===== src/rtl/counter_pkg.sv =====
// Shared types and parameter checks for the modulo counter chain and its consumers
// (e.g. the display decoder).
package counter_pkg;

    localparam int CNT_W = 8;

    typedef logic [CNT_W-1:0] stage_t;

    // A modulus is usable when it lies in 1 .. 2**width.
    function automatic bit modulus_ok(input int modulus, input int width);
        longint limit;
        limit = longint'(1) << width;
        return (modulus >= 1) && (longint'(modulus) <= limit);
    endfunction

endpackage


===== src/rtl/counter_modulo_stage.sv =====
// One modulo-MOD up/down counter stage with saturating parallel load.
// at_term flags the value from which the next count in the current direction wraps.
module counter_modulo_stage #(
    parameter int W   = 8,
    parameter int MOD = 60
) (
    input  logic         clk,
    input  logic         reset,
    input  logic         carry_in,
    input  logic         up,
    input  logic         load,
    input  logic [W-1:0] load_value,
    output logic [W-1:0] cnt,
    output logic         at_term
);

    localparam logic [W-1:0] MAX_VAL = W'(MOD - 1);

    logic [W-1:0] cnt_reg;
    logic [W-1:0] cnt_next;

    always_comb begin
        cnt_next = cnt_reg;
        if (load) begin
            // Out-of-range loads clamp so the stage never holds an illegal value.
            cnt_next = (load_value > MAX_VAL) ? MAX_VAL : load_value;
        end else if (carry_in) begin
            if (up) begin
                cnt_next = (cnt_reg == MAX_VAL) ? '0 : cnt_reg + W'(1);
            end else begin
                cnt_next = (cnt_reg == '0) ? MAX_VAL : cnt_reg - W'(1);
            end
        end
    end

    always_ff @(posedge clk) begin
        if (reset) begin
            cnt_reg <= '0;
        end else begin
            cnt_reg <= cnt_next;
        end
    end

    assign at_term = up ? (cnt_reg == MAX_VAL) : (cnt_reg == '0);
    assign cnt     = cnt_reg;

endmodule


===== src/rtl/counter_modulo_chain.sv =====
// Cascade of modulo counter stages (stage 0 least significant) with a combinational
// carry chain; tick[i] marks the cycle in which stage i wraps.
module counter_modulo_chain
    import counter_pkg::*;
#(
    parameter int NUM_STAGES = 3,
    parameter int W          = 8,
    parameter int MODULI [NUM_STAGES-1:0] = '{24, 60, 60}
) (
    input  logic                             clk,
    input  logic                             reset,
    input  logic                             enable,
    input  logic                             up,
    input  logic                             load,
    input  logic [NUM_STAGES-1:0][W-1:0]     load_value,
    output logic [NUM_STAGES-1:0][W-1:0]     cnt,
    output logic [NUM_STAGES-1:0]            tick,
    output logic                             tick_all
);

    logic [NUM_STAGES:0]   carry;
    logic [NUM_STAGES-1:0] at_term;

    // Reset and load both suppress counting, which also keeps every tick low.
    assign carry[0] = enable & ~load & ~reset;

    generate
        for (genvar gi = 0; gi < NUM_STAGES; gi++) begin : g_stage
            if (!modulus_ok(MODULI[gi], W)) begin : g_bad_modulus
                $error("counter_modulo_chain: MODULI[%0d]=%0d outside 1..2**%0d",
                       gi, MODULI[gi], W);
            end

            counter_modulo_stage #(
                .W   (W),
                .MOD (MODULI[gi])
            ) u_stage (
                .clk        (clk),
                .reset      (reset),
                .carry_in   (carry[gi]),
                .up         (up),
                .load       (load),
                .load_value (load_value[gi]),
                .cnt        (cnt[gi]),
                .at_term    (at_term[gi])
            );

            assign carry[gi+1] = carry[gi] & at_term[gi];
        end
    endgenerate

    assign tick     = carry[NUM_STAGES:1];
    assign tick_all = tick[NUM_STAGES-1];

endmodule

===== config.mk =====
export PLATFORM = ihp-sg13g2
export DESIGN_NAME = counter_modulo_chain
export DESIGN_NICKNAME = d
export VERILOG_FILES = /design/src/rtl/counter_pkg.sv /design/src/rtl/counter_modulo_stage.sv /design/src/rtl/counter_modulo_chain.sv
export SDC_FILE = /design/constraint.sdc
export NUM_CORES = 1
export LEC_CHECK = 0
export BUFFER_PORTS_ARGS = -buffer_cell sg13g2_buf_2
export CORE_MARGIN = 20
export CORE_UTILIZATION = 40
export DETAILED_ROUTE_END_ITERATION = 7
export PLACE_DENSITY = 0.66
export SYNTH_ARGS = -nofsm -noshare
export SYNTH_HDL_FRONTEND = slang
export SYNTH_HIERARCHICAL = 1
export SYNTH_SLANG_ARGS = --single-unit

===== constraint.sdc =====
create_clock -name clk -period 2 [get_ports clk]
set_clock_uncertainty 0.2 [all_clocks]
set_input_delay 0.4 -clock clk [delete_from_list [all_inputs] [get_ports clk]]
set_output_delay 0.4 -clock clk [all_outputs]
set_load 0.02 [all_outputs]

==> run_results.csv, run 1 <==
group,metric,value,unit
status,status,"completed",
synthesis,ys.flop_type,"dfrbpq_1",
power,switching_share,0.242,
route,wl_metal4,414,um
sta,rsz0062_at_grt,"true",
power,power_frac_seq,0.604,
synthesis,ys_warn_count,6,
power,p_int,873,uW
finish,final_layout_size_suffix_gt1_frac,0.192,
clocking,insertion_delay,200,ps
route,drt-wirelength-per-cell,23.1,um
synthesis,netlist_top_cells_area,"dfrbpq_1 28%, nor3_1 5.6%, o21ai_1 5.2%",
synthesis,ys_seq_area_frac,0.278,
global_routing,grt_usage,0.0690,
global_routing,grt_pass1_wl,16.0,mm
synthesis,avgSynthCellArea,12.8,um2
synthesis,yosysTopAreaCell,"dfrbpq_1",
synthesis,synth-seq-cells,24,
setup_path,crit_family,"simple AND/OR/NAND/NOR gates",
finish,largest_reg_flops,24,
sta,slew_violations,0,
power,ir_drop,3000,uV
power,leakagePower,317,nW
synthesis,synth_top_area_share,0.278,
setup_path,required,1400,ps
clocking,cts_buffers,5,
clocking,h-tree-depth,2,
place,hpwl,8.43,mm
sta,setup_ws,15.1,ps
sta,hold_violations,0,
clocking,cts.reportedPaths.clkPinSlew,40,ps
sta,timing.fmax,0.504,GHz
setup_path,critPathArrivalTime,1380,ps
global_routing,grt_pass1_vias,2641,
setup_path,slowest_delay,210,ps
route,wl_metal2,5.51,mm
global_routing,antenna_found_initial,0,
clocking,numClockSinks,24,
floorplanning,die_h,143,um
global_routing,grt-ovfl-total,0,
power,combPwrFrac,0.212,
floorplanning,pin_count,57,
sta,drv_fanout,0,
setup_path,path_class,"flip-flop to output pin",
setup_path,path_buf_inv,1,
route,drt_iter0_drc,214,
place,postPlaceCellArea,0.00503,mm2
synthesis,syn_area,0.00423,mm2
setup_path,r2r-start,"g_stage[0].u_stage/cnt[3]$_SDFFE_PP0P_",
setup_path,crit_start,"g_stage[0].u_stage/cnt[3]$_SDFFE_PP0P_",
worst_hold_path,hp-start,"g_stage[1].u_stage/cnt[6]$_SDFFE_PP0P_",
sta,slew_headroom,0.901,
place,routabilityCongestion,0.527,
sta,setup_viol,0,
route,dr_wl_metal3,4.52,mm
clocking,root_buffer,"buf_4",
floorplanning,fp.dieW,143,um
sta,period_needed,1980,ps
floorplanning,std_cell_rows,26,
setup_path,cp_max_fo,5,
finish,diodes,0,
place,place_ws,7.33,ps
synthesis,syn_inst,330,
place,io_buffer_count,56,
floorplanning,coreArea,0.0100,mm2
clocking,cts_tree,"built",
setup_path,cp_slowest_cell,"dfrbpq_2",
route,first_pass_iters,4,
worst_hold_path,hold_class,"flip-flop to flip-flop",
route,drcViolationCount,0,
route,wl,10.4,mm
global_routing,grt_start_max_net_pins,9,
synthesis,synth.distinct_cells,33,
route,ant_nets,0,
sta,tightest_slew,249,ps
finish,design_area,0.00519,mm2
sta,period_share,0.992,
power,netSwitchingPower,279,uW
floorplanning,start_util,0.421,
finish,area_growth,22.9,%
floorplanning,dieArea,0.0204,mm2
setup_path,critPathCaptureType,"output pin",
floorplanning,taps,0,
clocking,clockBufferDepth,2,
flow_run,maxCapViolCount,0,
route,vias_per_cell,6.06,
power,clkPwrFrac,0.184,
power,power.density,222,mW/mm2
setup_path,crit_chain,"and4_2 -> nand3_1 -> o21ai_1 -> and2_2 -> nand2_2 -> nor4_2 -> buf_2",
finish,layout.nets,483,
route,via_count,2739,
setup_path,start_kind,"flip-flop",
[repair_timing]
action                                  CTS  global route
gates resized for setup                   1             9
hold buffers                              0             0
pin swaps                                 1             6
endpoints found under the setup margin    1             9
setup buffers                             1             9
[kinds of logic (layout without fill, tap and decap cells)]
kind of cell,count (synthesis),in the layout,share of synthesized area
other,3,24,0.00515
buffers and inverters,47,148,0.0945
AOI/OAI and AO/OA,62,62,0.151
DFF,24,24,0.278
and+or+nand+nor,179,179,0.419
xor gates and xnor gates,14,14,0.0481
muxes,1,1,0.00472
[worst paths after layout]
check / to / slack [ps] / cells after the start
setup / recovery: tick_all / 20 / 7
hold / removal: g_stage[1].u_stage/cnt[6]$_SDFFE_PP0P_ / 170 / 2
setup reg to reg: g_stage[1].u_stage/cnt[3]$_SDFFE_PP0P_ / 90 / 12
hold reg to reg: g_stage[1].u_stage/cnt[6]$_SDFFE_PP0P_ / 170 / 2
[cells in the mapped netlist (all sizes together), types with 2 or more instances]
cell    number
nand2b      13
a21o         6
dfrbpq      24
or4          3
nand2       19
nand3       16
or2          4
or3          8
a221oi       7
and2        10
nand3b       2
a21oi       17
nand4       11
a22oi        8
nor2        29
and3         7
inv         28
o21ai       24
nor2b        5
tiehi        3
xor2         4
xnor2       10
nor4        18
buf         19
nor3        26
and4         8
[layout make-up]
| class | instances | area (um2) |
|---|---|---|
| sequential | 24 | 1190 |
| inverter | 28 | 152 |
| tie | 24 | 174 |
| fill | 636 | 4850 |
| clock buffer | 5 | 72.6 |
| timing repair buffer | 115 | 967 |
| multi-input combinational | 256 | 2640 |
[cells in the final DEF, fill, tap and decap left out, drive strengths merged, types with 4 or more instances in the layout]
cell type,n
nor4,18
or3,8
xor2,4
nand3,16
a21oi,17
tiehi,24
o21ai,24
a221oi,7
a21o,6
buf,120
nand2b,13
and4,8
and3,7
nor3,26
or2,4
nor2b,5
dfrbpq,24
nor2,29
a22oi,8
and2,10
nand4,11
xnor2,10
nand2,19
inv,28
[tightest hold or removal path, cell delays in order (launching register included)]
cell and delay, ps:
dfrbpq_1 220, o21ai_1 60, a21oi_1 60
[metrics by stage]
stage | power, mW | hold slack (ps) | cells | TNS, ps | util
2_1_floorplan | 0.854 | 165 | 351 | 0 | -
3_3_place_gp | 0.937 | 154 | 437 | 0 | 0.500
3_5_place_dp | 0.939 | 168 | 437 | 0 | 0.500
4_1_cts | 1.15 | 183 | 443 | 0 | 0.508
5_1_grt | 1.20 | 182 | 452 | -175 | 0.517
6_report | 1.15 | 174 | 452 | 0 | 0.517
[layer usage]
layer	track usage	part of all wire	up-vias
Metal5	0	0	-
Metal4	0	0.040	0
Metal3	0.110	0.43	76
Metal2	0.173	0.53	1242
Metal1	-	-	1421
[power by group through the flow]
stage | logic (mW) | clock network [mW] | registers, mW
after floorplan | 0.138 | 0 | 0.716
after global placement | 0.235 | 0 | 0.702
after detailed placement | 0.236 | 0 | 0.702
after CTS | 0.237 | 0.218 | 0.694
after global routing | 0.268 | 0.235 | 0.697
final | 0.245 | 0.212 | 0.696
No activity file was read; power rests on OpenSTA's default activity.
==> run 2, diff against run 1 <==
--- a/config.mk
+++ b/config.mk
@@ -6,10 +6,12 @@
 export NUM_CORES = 1
 export LEC_CHECK = 0
 export BUFFER_PORTS_ARGS = -buffer_cell sg13g2_buf_2
+export CELL_PAD_IN_SITES_DETAIL_PLACEMENT = 1
+export CELL_PAD_IN_SITES_GLOBAL_PLACEMENT = 2
 export CORE_MARGIN = 20
-export CORE_UTILIZATION = 40
+export CORE_UTILIZATION = 31
 export DETAILED_ROUTE_END_ITERATION = 7
-export PLACE_DENSITY = 0.66
+export PLACE_DENSITY = 0.82
 export SYNTH_ARGS = -nofsm -noshare
 export SYNTH_HDL_FRONTEND = slang
 export SYNTH_HIERARCHICAL = 1
==> run_results.csv, run 2 (synthesis results as in run 1) <==
group,metric,value,unit
power,total_power,1.16,mW
floorplanning,fp.dieW,157,um
clocking,ctsHoldBuffers,0,
route,first_pass_iters,4,
sta,setup_viol,0,
floorplanning,taps,0,
clocking,cts.reportedPaths.clkPinSlew,60,ps
floorplanning,dieArea,0.0246,mm2
clocking,numClockSinks,24,
worst_hold_path,holdPathStages,2,
route,dr_wl_metal3,5.07,mm
sta,period_needed,1950,ps
floorplanning,pin_count,57,
global_routing,grt_start_max_net_pins,9,
sta,tightest_slew,236,ps
flow_run,maxCapViolCount,0,
route,vias_per_cell,5.91,
finish,area_growth,24.9,%
route,wl,11.4,mm
sta,slew_headroom,0.906,
floorplanning,std_cell_rows,30,
global_routing,grt-ovfl-total,0,
sta,hold_violations,0,
setup_path,start_kind,"flip-flop",
setup_path,cp_max_fo,7,
floorplanning,start_util,0.321,
place,hpwl,9.18,mm
finish,layout_common_cells,"63 x buf_1, 58 x buf_2, 29 x nor2_1",
clocking,clockBufferDepth,2,
sta,period_share,0.974,
finish,largest_reg_flops,24,
finish,diodes,0,
setup_path,critPathCaptureType,"output pin",
route,drt-wirelength-per-cell,24.6,um
sta,rsz0062_at_grt,"true",
sta,slew_violations,0,
setup_path,path_class,"flip-flop to output pin",
global_routing,grt_usage,0.0626,
route,ant_nets,0,
finish,final_layout_size_suffix_gt1_frac,0.189,
clocking,cts_buffers,5,
sta,drv_fanout,0,
place,routabilityCongestion,0.538,
power,leakagePower,463,nW
global_routing,grt_pass1_vias,2808,
floorplanning,die_h,157,um
global_routing,antenna_found_initial,0,
finish,final_util,0.401,
route,drt_iter0_drc,136,
route,wl_metal4,197,um
finish,layout.nets,492,
setup_path,rr_worst_depth,11,
floorplanning,coreArea,0.0132,mm2
route,via_count,2723,
setup_path,critPathArrivalTime,1350,ps
global_routing,grt_pass1_wl,17.6,mm
clocking,h-tree-depth,2,
worst_hold_path,hold_class,"flip-flop to flip-flop",
place,io_buffer_count,56,
status,status,"completed",
route,wl_metal2,6.09,mm
setup_path,required,1400,ps
finish,final_common_cell,"buf_1",
clocking,insertion_delay,200,ps
power,power.density,220,mW/mm2
route,drcViolationCount,0,
clocking,root_buffer,"buf_4",
clocking,cts_tree,"built",
power,ir_drop,2500,uV
sta,timing.fmax,0.513,GHz
finish,num-fill-cells,1031,
run 2: worst paths after layout:
kind	from	end	slack, ps
min	g_stage[1].u_stage/cnt[6]$_SDFFE_PP0P_	g_stage[1].u_stage/cnt[7]$_SDFFE_PP0P_	150
max reg2reg	g_stage[0].u_stage/cnt[3]$_SDFFE_PP0P_	g_stage[1].u_stage/cnt[3]$_SDFFE_PP0P_	80
max	g_stage[0].u_stage/cnt[3]$_SDFFE_PP0P_	tick[1]	50
min reg2reg	g_stage[1].u_stage/cnt[6]$_SDFFE_PP0P_	g_stage[1].u_stage/cnt[7]$_SDFFE_PP0P_	150
run 2: layout make-up:
cell class | count | area [um2] | share of cell area
timing repair buffer | 124 | 1050 | 0.198
multi-input combinational | 256 | 2650 | 0.501
clock buffer | 5 | 72.6 | 0.0137
sequential | 24 | 1190 | 0.225
tie | 24 | 174 | 0.0330
inverter | 28 | 152 | 0.0289
run 2: critical path: stages, from the launching register on:
cell,delay [ps]
dfrbpq_2,230
and4_2,180
nand3_1,120
o21ai_1,120
and2_1,120
nand2_2,70
nor3_2,100
buf_8,100
buf_2,90
run 2: what timing repair did:
| action | 4_1_cts | 5_1_grt |
|---|---|---|
| gates cloned | 0 | 0 |
| gates resized for setup | 7 | 6 |
| endpoints found under the setup margin | 4 | 6 |
| pin swaps | 3 | 6 |
| setup buffers | 0 | 13 |
run 2: report_power, final:
group / switching, mW / internal, mW
Combinational: 0.144 / 0.107
Clock: 0.124 / 0.0928
Sequential: 0.0197 / 0.676
run 2: routing by layer:
layer   track usage  share of wire
Metal2        0.158           0.54
Metal3       0.0993           0.45
Metal4            0          0.017
Metal5            0              0
run 2: metrics by stage:
| stage | instances | hold WS, ps | worst slack [ps] | cell area, um2 | setup TNS [ps] |
|---|---|---|---|---|---|
| 6_report | 461 | 151 | 51.9 | 5280 | 0 |
| 5_1_grt | 461 | 173 | -34.5 | 5280 | -180 |
| 4_1_cts | 448 | 163 | 6.45 | 5150 | 0 |
| 3_5_place_dp | 443 | 145 | -24.0 | 5070 | -37.4 |
| 3_3_place_gp | 443 | 148 | 32.1 | 5070 | 0 |
| 2_1_floorplan | 351 | 165 | 25.1 | 4390 | 0 |
==> run 3, diff against run 2 <==
--- a/config.mk
+++ b/config.mk
@@ -12,6 +12,7 @@
 export CORE_UTILIZATION = 31
 export DETAILED_ROUTE_END_ITERATION = 7
 export PLACE_DENSITY = 0.82
+export RECOVER_POWER = 25
 export SYNTH_ARGS = -nofsm -noshare
 export SYNTH_HDL_FRONTEND = slang
 export SYNTH_HIERARCHICAL = 1
==> run_results.csv, run 3 (synthesis results as in run 1) <==
group,metric,value,unit
place,hpwl,9.18,mm
finish,final_util,0.399,
finish,layout.nets,492,
finish,largest_reg_flops,24,
clocking,numClockSinks,24,
global_routing,grt_start_max_net_pins,9,
floorplanning,std_cell_rows,30,
sta,setup_viol,0,
power,power.density,221,mW/mm2
setup_path,r2r-start,"g_stage[0].u_stage/cnt[3]$_SDFFE_PP0P_",
sta,slew_headroom,0.907,
route,wl_metal4,172,um
clocking,clockBufferDepth,2,
finish,multiInputGateArea,0.00265,mm2
setup_path,path_class,"flip-flop to output pin",
finish,final_layout_size_suffix_gt1_frac,0.163,
sta,drv_fanout,0,
status,status,"completed",
sta,tightest_slew,233,ps
setup_path,required,1400,ps
floorplanning,start_util,0.321,
floorplanning,taps,0,
route,via_count,2721,
finish,layout_common_cells,"75 x buf_1, 46 x buf_2, 29 x nor2_1",
power,power_frac_seq,0.598,
finish,register_area,0.00119,mm2
worst_hold_path,hold_class,"flip-flop to flip-flop",
route,dr.max_layer_used,"Metal4",
power,combPwrFrac,0.214,
worst_hold_path,hp-start,"g_stage[1].u_stage/cnt[6]$_SDFFE_PP0P_",
setup_path,critPathCaptureType,"output pin",
sta,hold_violations,0,
place,io_buffer_count,56,
route,wl_metal2,6.08,mm
clocking,cts_buffers,5,
power,p_int,874,uW
floorplanning,die_h,157,um
power,leakagePower,463,nW
clocking,root_buffer,"buf_4",
route,drt_iter0_drc,132,
sta,fin_hold_ws,151,ps
power,switching_share,0.248,
route,vias_per_cell,5.90,
route,ant_nets,0,
route,drt-wirelength-per-cell,24.6,um
place,dp_cells,443,
setup_path,start_kind,"flip-flop",
finish,num-fill-cells,1034,
sta,timing.fmax,0.515,GHz
power,total_power,1.16,mW
clocking,insertion_delay,200,ps
sta,period_share,0.972,
route,drcViolationCount,0,
finish,area_growth,24.4,%
setup_path,critPathArrivalTime,1340,ps
setup_path,crit_chain,"and4_2 -> nand3_1 -> o21ai_1 -> and2_1 -> nand2_2 -> nor3_2 -> buf_8 -> buf_2",
flow_run,maxCapViolCount,0,
finish,diodes,0,
finish,instances_no_fill,461,
place,postPlaceCellArea,0.00507,mm2
global_routing,grt_pass1_wl,17.6,mm
floorplanning,coreArea,0.0132,mm2
sta,slew_violations,0,
sta,rsz0062_at_grt,"true",
power,clkPwrFrac,0.187,
setup_path,slowest_delay,230,ps
floorplanning,fp.dieW,157,um
route,first_pass_iters,4,
finish,final_common_cell,"buf_1",
global_routing,grt-ovfl-total,0,
finish,design_area,0.00526,mm2
route,wl,11.3,mm
route,dr_wl_metal3,5.08,mm
power,ir_drop,2500,uV
floorplanning,dieArea,0.0246,mm2
setup_path,cp_slowest_cell,"dfrbpq_2",
sta,period_needed,1940,ps
global_routing,antenna_found_initial,0,
floorplanning,pin_count,57,
setup_path,crit_start,"g_stage[0].u_stage/cnt[3]$_SDFFE_PP0P_",
global_routing,grt_usage,0.0626,
global_routing,grt_pass1_vias,2808,
clocking,h-tree-depth,2,
setup_path,cp_max_fo,7,
place,routabilityCongestion,0.538,
clocking,cts.reportedPaths.clkPinSlew,60,ps
clocking,cts_tree,"built",
power,netSwitchingPower,288,uW
[run 3: changes by cell type in the layout (fill, tap and decap cells not counted)]
cell	previous run	this run
buf_1	63	75
buf_2	58	46
[run 3: metrics by stage]
stage	TNS, ps	worst slack (ps)
after floorplan	0	25.1
after global placement	0	32.1
after detailed placement	-37.4	-24.0
after CTS	0	6.45
after global routing	-180	-34.5
final	0	56.5
[run 3: area by class of cell]
cell class / instances / share of cell area
inverter: 28 / 0.0290
sequential: 24 / 0.226
tie: 24 / 0.0331
clock buffer: 5 / 0.0138
multi-input combinational: 256 / 0.503
timing repair buffer: 124 / 0.195
[run 3: power by group through the flow]
stage | clock (mW) | sequential (mW) | combinational (mW)
5_1_grt | 0.246 | 0.697 | 0.276
2_1_floorplan | 0 | 0.716 | 0.138
3_5_place_dp | 0 | 0.703 | 0.240
6_report | 0.218 | 0.696 | 0.249
4_1_cts | 0.229 | 0.697 | 0.242
3_3_place_gp | 0 | 0.703 | 0.237
[run 3: worst max-delay path: cells and delay by family (launching register included)]
family                 cells  cell delay (ps)
AND/OR/NAND/NOR            5              590
flip-flops                 1              230
buffers and inverters      2              190
AO/OA/AOI/OAI              1              120
[run 3: repair_timing]
action | CTS | global route
resized for setup | 7 | 6
gates cloned | 0 | 0
pin swaps | 3 | 6
setup buffers | 0 | 13
endpoints found under the setup margin | 4 | 6
hold buffers | 0 | 0
[run 3: per-layer routing]
layer   GRT usage  up-vias
Metal5          0        -
Metal4          0        0
Metal3     0.0993       37
Metal2      0.158     1242
Metal1          -     1442
[run 3: path summary, 6_finish.rpt]
path / to / slack, ps / depth (start not counted)
worst min register to register: g_stage[1].u_stage/cnt[7]$_SDFFE_PP0P_ / 150 / 2
worst max register to register: g_stage[1].u_stage/cnt[3]$_SDFFE_PP0P_ / 80 / 11
worst max-delay path: tick[1] / 60 / 8
worst min-delay path: g_stage[1].u_stage/cnt[7]$_SDFFE_PP0P_ / 150 / 2
